<file path="src/rtl/fetch_unit.sv">
// Instruction-fetch stage: owns the PC, runs a single-outstanding req/gnt/rvalid
// handshake to instruction memory and presents instrf/pcf/pc4f to IF/ID.
module fetch_unit #(
    parameter logic [31:0] RESET_PC = 32'h0000_0000
) (
    input  logic        clk,
    input  logic        rst_n,
    input  logic        stall,
    input  logic        redirect,
    input  logic [31:0] redirect_pc,
    output logic        imem_req,
    output logic [31:0] imem_addr,
    input  logic        imem_gnt,
    input  logic        imem_rvalid,
    input  logic [31:0] imem_rdata,
    output logic        validf,
    output logic [31:0] instrf,
    output logic [31:0] pcf,
    output logic [31:0] pc4f,
    output logic        dbg_state
);

    // Handshake: a request transfers on a cycle with imem_req=1 and imem_gnt=1;
    // exactly one imem_rvalid pulse follows each transfer, at least a cycle later.
    typedef enum logic {
        S_REQ  = 1'b0,
        S_WAIT = 1'b1
    } state_t;

    state_t      state;
    logic [31:0] pc;
    logic [31:0] req_pc;
    logic        kill;
    logic        consume;
    logic        granted;

    assign consume   = validf && !stall;
    // Only issue when the output register is free, since memory cannot be back-pressured.
    assign imem_req  = rst_n && (state == S_REQ) && (!validf || !stall) && !redirect;
    assign imem_addr = pc;
    assign granted   = imem_req && imem_gnt;
    assign dbg_state = state;

    always_ff @(posedge clk or negedge rst_n) begin
        if (!rst_n) begin
            state  <= S_REQ;
            pc     <= RESET_PC;
            req_pc <= RESET_PC;
            kill   <= 1'b0;
            validf <= 1'b0;
            instrf <= 32'h0;
            pcf    <= 32'h0;
            pc4f   <= 32'h0;
        end else if (redirect) begin
            // Redirect beats stall and capture; any in-flight response is wrong-path.
            pc     <= {redirect_pc[31:2], 2'b00};
            validf <= 1'b0;
            if (state == S_WAIT) begin
                if (imem_rvalid) begin
                    kill  <= 1'b0;
                    state <= S_REQ;
                end else begin
                    kill <= 1'b1;
                end
            end
        end else begin
            case (state)
                S_REQ: begin
                    if (granted) begin
                        req_pc <= pc;
                        pc     <= pc + 32'd4;
                        kill   <= 1'b0;
                        state  <= S_WAIT;
                    end
                    if (consume) begin
                        validf <= 1'b0;
                    end
                end
                S_WAIT: begin
                    if (imem_rvalid) begin
                        state <= S_REQ;
                        kill  <= 1'b0;
                    end
                    if (imem_rvalid && !kill) begin
                        instrf <= imem_rdata;
                        pcf    <= req_pc;
                        pc4f   <= req_pc + 32'd4;
                        validf <= 1'b1;
                    end else if (consume) begin
                        validf <= 1'b0;
                    end
                end
                default: state <= S_REQ;
            endcase
        end
    end

endmodule

</file>
<file path="config.mk">
export PLATFORM = ihp-sg13g2
export DESIGN_NAME = fetch_unit
export DESIGN_NICKNAME = d
export VERILOG_FILES = /design/src/rtl/fetch_unit.sv
export SDC_FILE = /design/constraint.sdc
export NUM_CORES = 1
export LEC_CHECK = 0
export ABC_CLOCK_PERIOD_IN_PS = 2300
export BUFFER_PORTS_ARGS = -buffer_cell sg13g2_buf_2
export CORE_MARGIN = 35
export CORE_UTILIZATION = 45
export CTS_CLUSTER_DIAMETER = 60
export CTS_CLUSTER_SIZE = 8
export DETAILED_ROUTE_END_ITERATION = 7
export PLACE_DENSITY = 0.78
export SLEW_MARGIN = 0
export SYNTH_ARGS = -nofsm -noshare
export SYNTH_HDL_FRONTEND = slang
export SYNTH_SLANG_ARGS = --single-unit
</file>
<file path="constraint.sdc">
create_clock -name clk -period 2.3 [get_ports clk]
set_input_delay 0.69 -clock clk [delete_from_list [all_inputs] [get_ports clk]]
set_output_delay 0.69 -clock clk [all_outputs]
set_load 0.02 [all_outputs]
</file>
# Word level (Yosys, flattened, before mapping)
# Cells that the tools add are included.
word_totals:
  wordCells: 49
  register_bits: 163
  out_inout_bits: 131
  inputBits: 70
classes:
  mux: 17
  eq_ne: 4
  addsub: 2
  n_reduce_logical: 16
  bitwise_logic: 2
ops:
  columns: ["op", "n"]
  rows:
  - ["$mux 32", 3]
  - ["$add 32x3->32 const B", 2]
  - ["$mux 1", 11]
  - ["$reduce_and 3->1", 3]
  - ["$logic_and 1x1->1", 6]
  - ["$ne 3x3->1 const B", 2]
  - ["$pmux 1 s2", 3]
  - ["$logic_not 1->1", 4]
  - ["$ne 2x1->1 const B", 1]
  - ["$ne 2x2->1 const B", 1]
  - ["$not 1->1", 2]
  - ["$reduce_and 2->1", 1]
  - ["$reduce_bool 2->1", 1]
  - ["$logic_or 1x1->1", 1]

# Logic depth before layout (Yosys ltp)
# Gate-level depths: netlist of run 1.
depth:
  word_depth: 8
  ltp_mapped: 8
  depth_no_buf: 5

# Least setup slack after synthesis of run 1
# OpenSTA, ideal clock, no wires.
synth_timing:
  kind: "input -> output"
  start: "in redirect"
  end: "out imem_req"
  path_stages: 4
  arrival_time_ns: 1.086
  n_path_buf: 1
  setup_slack_ns: 0.524
  required_time_ns: 1.610
  cell_sequence: "buf_2 -> nor2b_1 -> nand2_1 -> nor2_1"
synth_between:
  elab_chain_cells: 2
synth_rtl:
  columns: ["item", "line", "text"]
  rows:
  - ["from (decl)", "9", "input logic redirect,"]
  - ["$logic_not 1->1", "39", "assign imem_req = rst_n && (state == S_REQ) && (!validf || !stall) && !redirect;"]
  - ["$logic_and 1x1->1", "39", null]
  - ["to (decl)", "11", "output logic imem_req,"]
# No other way between the ends.

# Worst setup path in the final report of run 1
layout_timing:
  start: "in rst_n"
  end: "out imem_req"
layout_between:
  elab_chain_cells: 3
layout_rtl:
  columns: ["item", "line", "text"]
  rows:
  - ["from (decl)", "7", "input logic rst_n,"]
  - ["$logic_and 1x1->1 (3 in a row)", "39", null]
# No other way between the ends.

==> results of run 1 <==
[cell families (layout without fill, tap and decap cells)]
group / after synthesis / in the layout / share of synthesized area
AND/OR/NAND/NOR: 226 / 226 / 0.156
flip-flops: 155 / 155 / 0.580
multiplexers: 89 / 89 / 0.124
AO/OA/AOI/OAI: 86 / 86 / 0.0633
buffers and inverters: 69 / 334 / 0.0407
XOR/XNOR: 32 / 32 / 0.0355
other: 1 / 6 / 0.000554
[power groups by stage]
| stage | logic [uW] | registers (uW) | clock network, uW |
|---|---|---|---|
| CTS | 1910 | 5220 | 2990 |
| global route | 2030 | 5290 | 3110 |
| detailed placement | 1900 | 5240 | 0 |
| finish | 1860 | 5200 | 2970 |
| floorplan | 630 | 5510 | 0 |
| global placement | 1890 | 5210 | 0 |
[Yosys cell counts (all sizes together)]
library cell  number  share of area
a21o               6         0.0060
a21oi             32          0.022
a22oi             14          0.012
and2               9         0.0062
and3               7         0.0068
and4               7         0.0079
buf               59          0.037
dfrbpq           155           0.58
inv               10         0.0042
mux2              89           0.12
nand2             54          0.030
nand2b             8         0.0055
nand3             39          0.027
nand3b             3         0.0029
nand4             23          0.019
nor2              45          0.025
nor2b             13         0.0090
nor3               7         0.0054
nor4               3         0.0042
o21ai             34          0.024
or2                2         0.0014
or3                5         0.0050
or4                1         0.0011
tielo              1        0.00055
xnor2              9          0.010
xor2              23          0.025
[worst min-delay path by stage]
stage	start	to
finish	pc4f[2]$_DFFE_PN0P_	pc4f[2]$_DFFE_PN0P_
global route	pc4f[2]$_DFFE_PN0P_	pc4f[2]$_DFFE_PN0P_
CTS	pc4f[2]$_DFFE_PN0P_	pc4f[2]$_DFFE_PN0P_
detailed placement	pc4f[2]$_DFFE_PN0P_	pc4f[2]$_DFFE_PN0P_
global placement	pc4f[2]$_DFFE_PN0P_	pc4f[2]$_DFFE_PN0P_
floorplan	kill$_DFFE_PN0P_	kill$_DFFE_PN0P_
[worst register-to-register path, stage by stage, from the launching register on]
cell      delay, ps
dfrbpq_1        280
nand4_1         310
nor4_2          410
buf_1           210
nand4_1         130
xor2_1          130
a21oi_1          90
[metal layers]
| metal | global-route usage | part of all wire | vias up | wire length (um) |
|---|---|---|---|---|
| Metal1 | - | - | 2941 | - |
| Metal2 | 0.151 | 0.48 | 2576 | 14800 |
| Metal3 | 0.127 | 0.51 | 69 | 15800 |
| Metal4 | 0 | 0.0097 | 0 | 299 |
| Metal5 | 0 | 0 | - | 0 |
[metrics by stage]
stage                     area (sq um)  hold slack [ps]  setup slack (ps)  total power (uW)
after global placement           15000              284               302              7100
after CTS                        16600              295               414             10100
final                            16600              294               433             10000
after floorplan                  13100              272               524              6140
after global routing             16600              316               367             10400
after detailed placement         15000              287               298              7130
[area by class of cell]
type | count | area [sq um] | share of cell area
sequential | 155 | 7590 | 0.459
multi-input combinational | 433 | 4960 | 0.300
timing repair buffer | 270 | 2380 | 0.144
clock buffer | 49 | 1500 | 0.0908
inverter | 10 | 54.4 | 0.00329
tie | 6 | 43.5 | 0.00263
clock inverter | 5 | 27.2 | 0.00164
[sequential cells by signal (all words and copies together) (netlist names)]
signal,cells
instrf,32
imem_addr,30
pc4f,30
pcf,30
req_pc,30
dbg_state,1
kill,1
validf,1
==> run summary, run 1 <==
Post-CTS setup repair buffer count -> 0
Post-DP HPWL -> 25,400 um
Hold Path Stages -> 2
Hold_buf cts -> 0
Grt ovf -> 0
Max incr delay on CP -> 150 ps
I/O Pins -> 201
Worst reg-to-reg path cell count -> 6
Initial detailed-routing violation count -> 214
Deepest level of the CTS H-tree -> 5
Net Switching -> 2330 uW
RSZ-0062 raised after global routing -> no
I/O Buffers -> 192
Max Freq -> 536 MHz
Post-Route WL -> 30,900 um
Ratio of cells with drive above 1 in the final layout -> 0.279
DR vias -> 5,586
DIE AREA -> 57,900 sq um
First-pass GRT wire length -> 44,800 um
Static Leak -> 0.870 uW
TritonCTS clock tree -> built
Final hold violation count -> 0
Critical path arrival -> 1180 ps
Core Area -> 28,300 sq um
Clk root buf -> buf_8
Switching share of power -> 0.233
Flop pwr share -> 0.519
Worst r2r dst -> pc4f[28]$_DFFE_PN0P_
CP Depth -> 5
CTS clock-pin slew for the worst setup and hold paths -> 20 ps
CP max stage cell -> nor2b_1
Final TNS setup -> 0 ps
Initial antenna violation count -> 0
Fill cell count -> 1,414
Placed cell count -> 874
Die W -> 241 um
DRC viols -> 0
Buffer and inverter count on the worst path -> 2
Worst skew pair latency -> 370 ps
Commonest non-fill, non-tap cell in the layout -> buf_2
CP Capture Type -> output port
Vias in the first global route -> 5,921
CTS max path bufs -> 3
Worst slew margin -> 0.792
CP Cell Sequence -> buf_2 > nor2b_1 > nand2_1 > nor2_1 > buf_2
Critical Path Start -> rst_n
Final Max Slew Viols -> 0
Seq/Total Area, Yosys -> 0.580
Clock sinks -> 155
CP Launch Type -> primary input
Worst-path maximum fanout -> 3
Final GP Congestion -> 0.568
P_int -> 7690 uW
Effective utilization at floorplan -> 0.462
Final setup viols -> 0
Core Util, Final -> 0.584
Reg2reg start -> req_pc[2]$_DFFE_PN0P_
Fin crit share -> 0.812
Worst clock skew -> 6.91 ps
DRT antenna net count -> 0
Largest net degree at the start of global routing -> 17
Crit path top cell by count -> buf_2
Max-fanout violation count -> 1
N_taps -> 0
Diode count -> 0
Pwr dens -> 605 nW/um^2
Setup crit end -> imem_req
Worst hold path type -> reg -> reg
Commonest non-fill, non-tap cells in the layout -> buf_2, dfrbpq_1, mux2_1, buf_1, nand2_1
Final Non-Filler Cells -> 928
VDD IR max -> 0.0105 V
Critical path class -> in -> out
Die Y -> 241 um
Mean post-synth cell area -> 19.9 sq um
Worst-Margin Slew -> 520 ps
Post-CTS resize count -> 0
Logic pwr share -> 0.185
Yosys cell types -> 34
TritonCTS Buffers -> 49
Clock power frac -> 0.296
Post-synthesis cell area -> 13,100 sq um
Gr usage total -> 0.0691
Failing checks -> fanout limit
P&R area growth vs syn -> 26.5%
Delay-heaviest family, CP -> simple AND/OR/NAND/NOR gates
R2r setup slk -> 610 ps
DRT Pass-1 Iters -> 5
Max Cap Viol -> 0
Status -> complete, but fails checks
Mapped Cells -> 658
Routed WL per cell -> 33.3 um
Seq cells post-synth -> 155
Minimum clock period -> 1870 ps
Num rows -> 44
Layout Nets -> 995
Via density -> 6.02
Ys Warns -> 1
Critical Path RT -> 1610 ps
Power figures use the tool's default switching activity.
==> inputs of run 2 (changes only) <==
- ABC_CLOCK_PERIOD_IN_PS: 2300 -> 1500
- PLACE_DENSITY: 0.78 -> 0.81
- clock period: 2.3 -> 1.5 ns (I/O delays scaled with it)
==> run summary, run 2 (synthesis gave the netlist of run 1 again) <==
N_taps -> 0
Fin crit share -> 0.971
Max-fanout violation count -> 1
Initial antenna violation count -> 0
Largest net degree at the start of global routing -> 17
Post-DP HPWL -> 26,300 um
Worst-path maximum fanout -> 3
Critical Path RT -> 1050 ps
Post-Route WL -> 32,300 um
Status -> complete, but fails checks
DR vias -> 5,825
Static Leak -> 0.846 uW
I/O Pins -> 201
Die W -> 241 um
Initial detailed-routing violation count -> 204
CP Capture Type -> output port
Max incr delay on CP -> 150 ps
Max Freq -> 687 MHz
Pwr dens -> 906 nW/um^2
Clk root buf -> buf_8
Final GP Congestion -> 0.568
First-pass GRT wire length -> 46,900 um
Clock sinks -> 155
VDD IR max -> 0.0132 V
Metal4 usage -> 0
Num rows -> 44
DR WL Metal3 -> 15,900 um
Ratio of cells with drive above 1 in the final layout -> 0.290
Max FFs per register -> 32
CP Cell Sequence -> buf_2 > nor2b_1 > buf_1 > nand2_1 > nor2_1 > buf_2
Final TNS setup -> 0 ps
Worst clock skew -> 13.0 ps
Max Cap Viol -> 0
I/O Buffers -> 192
P&R area growth vs syn -> 30.5%
Worst slew margin -> 0.881
GR Util Metal2 -> 0.163
RSZ-0062 raised after global routing -> no
Final Max Slew Viols -> 0
Crit path top cell by count -> buf_2
Minimum clock period -> 1460 ps
Worst skew pair latency -> 370 ps
Commonest non-fill, non-tap cells in the layout -> buf_2, dfrbpq_1, buf_1, mux2_1, nand2_1
Commonest non-fill, non-tap cell in the layout -> buf_2
Worst hold path type -> in -> reg
CTS max path bufs -> 3
TritonCTS Buffers -> 49
Final hold violation count -> 0
Vias in the first global route -> 6,199
Critical path arrival -> 1010 ps
DRC viols -> 0
Metal4 WL -> 525 um
CP max stage cell -> nor2b_1
Diode count -> 0
Effective utilization at floorplan -> 0.462
Routed WL per cell -> 33.1 um
Deepest level of the CTS H-tree -> 5
Post-CTS setup repair buffer count -> 0
Design Power -> 15,500 uW
Die Y -> 241 um
Gr usage total -> 0.0721
Grt ovf -> 0
Via density -> 5.98
TritonCTS clock tree -> built
Worst-Margin Slew -> 298 ps
Layout Nets -> 1,041
DRT Pass-1 Iters -> 4
Wire length on Metal2 -> 15,800 um
Core Area -> 28,300 sq um
DRT antenna net count -> 0
Metal3 Use GR -> 0.128
Failing checks -> fanout limit
CTS clock-pin slew for the worst setup and hold paths -> 30 ps
Critical path class -> in -> out
CP Launch Type -> primary input
Gr busiest metal -> Metal2
Biggest register -> instrf
DIE AREA -> 57,900 sq um
Final setup viols -> 0
[run 2: changes by cell type in the layout (fill, tap and decap cells not counted), moves of 3 or more]
cell	before	now
buf_1	68	92
buf_4	4	7
buf_2	196	207
buf_8	35	42
[run 2: critical path: cells and delay by family]
| kind | cells | cell delay [ps] |
|---|---|---|
| buf+inv | 3 | 290 |
| simple gates | 3 | 260 |
[run 2: power breakdown]
part,switching [uW],internal (uW)
logic,1700,1330
clock network,1390,3170
registers,545,7350
[run 2: path summary, 6_finish.rpt]
check | from | endpoint | slack (ps) | cells after the start
worst min-delay path | redirect_pc[16] | imem_addr[16]$_DFFE_PN0P_ | 250 | 3
worst max register to register | imem_addr[10]$_DFFE_PN0P_ | imem_addr[26]$_DFFE_PN0P_ | 90 | 6
max in group asynchronous | rst_n | pcf[8]$_DFFE_PN0P_ | 370 | 5
worst max-delay path | rst_n | imem_req | 40 | 6
worst min register to register | pc4f[2]$_DFFE_PN0P_ | pc4f[2]$_DFFE_PN0P_ | 300 | 2
min in group asynchronous | rst_n | req_pc[24]$_DFFE_PN0P_ | 580 | 3
[run 2: final cells by class]
class / count / area [sq um]
Sequential cell: 155 / 7590
Multi-Input combinational cell: 433 / 4960
Fill cell: 1381 / 11200
Clock buffer: 49 / 1500
Timing Repair Buffer: 316 / 2900
Tie cell: 6 / 43.5
Inverter: 10 / 54.4
Clock inverter: 5 / 27.2
[run 2: metal layers]
| layer | vias up | share of wire |
|---|---|---|
| Metal1 | 3033 | - |
| Metal2 | 2695 | 0.49 |
| Metal3 | 97 | 0.49 |
| Metal4 | 0 | 0.016 |
| Metal5 | - | 0 |
[run 2: stage by stage]
stage          worst slack (ps)  utilization  hold WS [ps]  cells  cell area, sq um
3_3_place_gp              -22.1        0.549           276    920             15600
6_report                   44.1        0.603           251    974             17100
4_1_cts                    43.9        0.603           239    974             17100
5_1_grt                    8.56        0.603           241    974             17100
3_5_place_dp              -59.4        0.549           284    920             15600
2_1_floorplan              23.6            -           272    663             13100
[run 2: what timing repair did]
action,4_1_cts,5_1_grt
hold buffers,0,0
resized for setup,0,1
setup endpoints to repair,0,1
==> inputs of run 3 (changes only) <==
- SETUP_SLACK_MARGIN: default -> 0.2
==> run summary, run 3 (synthesis gave the netlist of run 1 again) <==
Status -> complete, but fails checks
Failing checks -> fanout limit
Clk root buf -> buf_8
Final GP Congestion -> 0.566
CP Launch Type -> flop
Core Util, Final -> 0.612
Worst skew pair latency -> 370 ps
Worst-path maximum fanout -> 4
DRT Pass-1 Iters -> 5
RSZ-0062 raised after global routing -> yes
Worst hold path type -> in -> reg
Routed WL per cell -> 33.4 um
Dpl ws -> -69.5 ps
DR vias -> 6,053
Critical Path RT -> 1730 ps
Commonest non-fill, non-tap cells in the layout -> buf_2, dfrbpq_1, buf_1, mux2_1, nand2_1
Metal4 WL -> 813 um
Grt ovf -> 0
I/O Buffers -> 192
Clock sinks -> 155
Hold_buf cts -> 0
Static Leak -> 0.831 uW
Vias in the first global route -> 6,171
Hold Path Stages -> 3
Max Freq -> 733 MHz
Biggest register -> instrf
Largest net degree at the start of global routing -> 17
Max incr delay on CP -> 190 ps
Via density -> 6.10
Minimum clock period -> 1360 ps
Die Y -> 241 um
Design Power -> 15,500 uW
Max FFs per register -> 32
Initial antenna violation count -> 0
Max Cap Viol -> 0
First-pass GRT wire length -> 47,400 um
TritonCTS clock tree -> built
Final Max Slew Viols -> 0
Critical path arrival -> 1600 ps
Post-Route WL -> 33,200 um
Pwr dens -> 895 nW/um^2
Worst slew margin -> 0.902
P&R area growth vs syn -> 32.5%
I/O Pins -> 201
CP max stage cell -> dfrbpq_2
Effective utilization at floorplan -> 0.462
DIE AREA -> 57,900 sq um
Wire length on Metal2 -> 16,300 um
Fill cell count -> 1,399
Max-fanout violation count -> 1
Final setup viols -> 0
Top layer in use -> Metal4
Fin crit share -> 0.909
Diode count -> 0
CP Capture Type -> flop
Layout Nets -> 1,059
PnR worst setup slack -> 137 ps
Post-DP HPWL -> 26,300 um
Worst r2r dst -> validf$_DFF_PN0_
R2r setup slk -> 140 ps
Ratio of cells with drive above 1 in the final layout -> 0.315
Worst reg-to-reg path cell count -> 14
CTS max path bufs -> 3
Hold WS -> 253 ps
Hold path endpoint -> imem_addr[12]$_DFFE_PN0P_
CP Cell Sequence -> nand2_2 > buf_1 > buf_1 > buf_1 > buf_1 > buf_1 > buf_1 > buf_1 > buf_1 > buf_1 > buf_1 > buf_1 > buf_1 > o21ai_1
Num rows -> 44
Crit path top cell by count -> buf_1
DR WL Metal3 -> 16,100 um
Reg2reg start -> validf$_DFF_PN0_
Critical path class -> reg -> reg
Critical Path Start -> validf$_DFF_PN0_
Core Area -> 28,300 sq um
Deepest level of the CTS H-tree -> 5
Worst clock skew -> 12.3 ps
TritonCTS Buffers -> 49
Final hold violation count -> 0
DRT antenna net count -> 0
Initial detailed-routing violation count -> 275
DRC viols -> 0
CTS clock-pin slew for the worst setup and hold paths -> 30 ps
N_taps -> 0
Gr usage total -> 0.0735
VDD IR max -> 0.0113 V
Worst-Margin Slew -> 247 ps
Die W -> 241 um
Origin of the worst min-delay path -> redirect_pc[12]
Commonest non-fill, non-tap cell in the layout -> buf_2
run 3: critical path, delay by kind of cell, from the launching register on:
kind,cells,cell delay (ps)
buffers and inverters,12,860
flip-flops,1,190
AND/OR/NAND/NOR,1,90
AO/OA/AOI/OAI,1,90
run 3: power breakdown:
group          internal [uW]  switching [uW]  total, uW
combinational           1350            1690       3040
clock                   3180            1390       4570
sequential              7360             564       7920
run 3: layout make-up:
cell class	instances	area, sq um	share of cell area
Clock buffer	50	1510	0.0871
Timing Repair Buffer	334	3110	0.179
Tie cell	6	43.5	0.00251
Clock inverter	5	27.2	0.00157
Inverter	10	54.4	0.00314
Multi-Input combinational cell	433	5000	0.288
Sequential cell	155	7600	0.438
run 3: worst max-delay path by stage:
| stage | to | cells past startpoint |
|---|---|---|
| CTS | imem_req | 4 |
| detailed placement | imem_addr[8]$_DFFE_PN0P_ | 8 |
| global route | validf$_DFF_PN0_ | 14 |
| floorplan | pcf[10]$_DFFE_PN0P_ | 6 |
| global placement | imem_addr[24]$_DFFE_PN0P_ | 8 |
| finish | validf$_DFF_PN0_ | 14 |
run 3: repair_timing:
item / in CTS / in global routing
pin swaps: 5 / 16
gates resized for setup: 13 / 27
setup buffers: 4 / 27
setup endpoints to repair: 24 / 40
run 3: per-layer routing:
layer	GRT usage	up-vias
Metal1	-	3085
Metal2	0.171	2833
Metal3	0.126	135
Metal5	0	-
Metal4	0.00103	0
run 3: stage by stage:
stage | instance area [sq um] | setup TNS, ps | std cells
after floorplan | 13300 | 0 | 663
after global placement | 15400 | -429 | 907
after detailed placement | 15400 | -1200 | 907
after CTS | 17000 | 0 | 966
after global routing | 17300 | 0 | 993
final | 17300 | 0 | 993
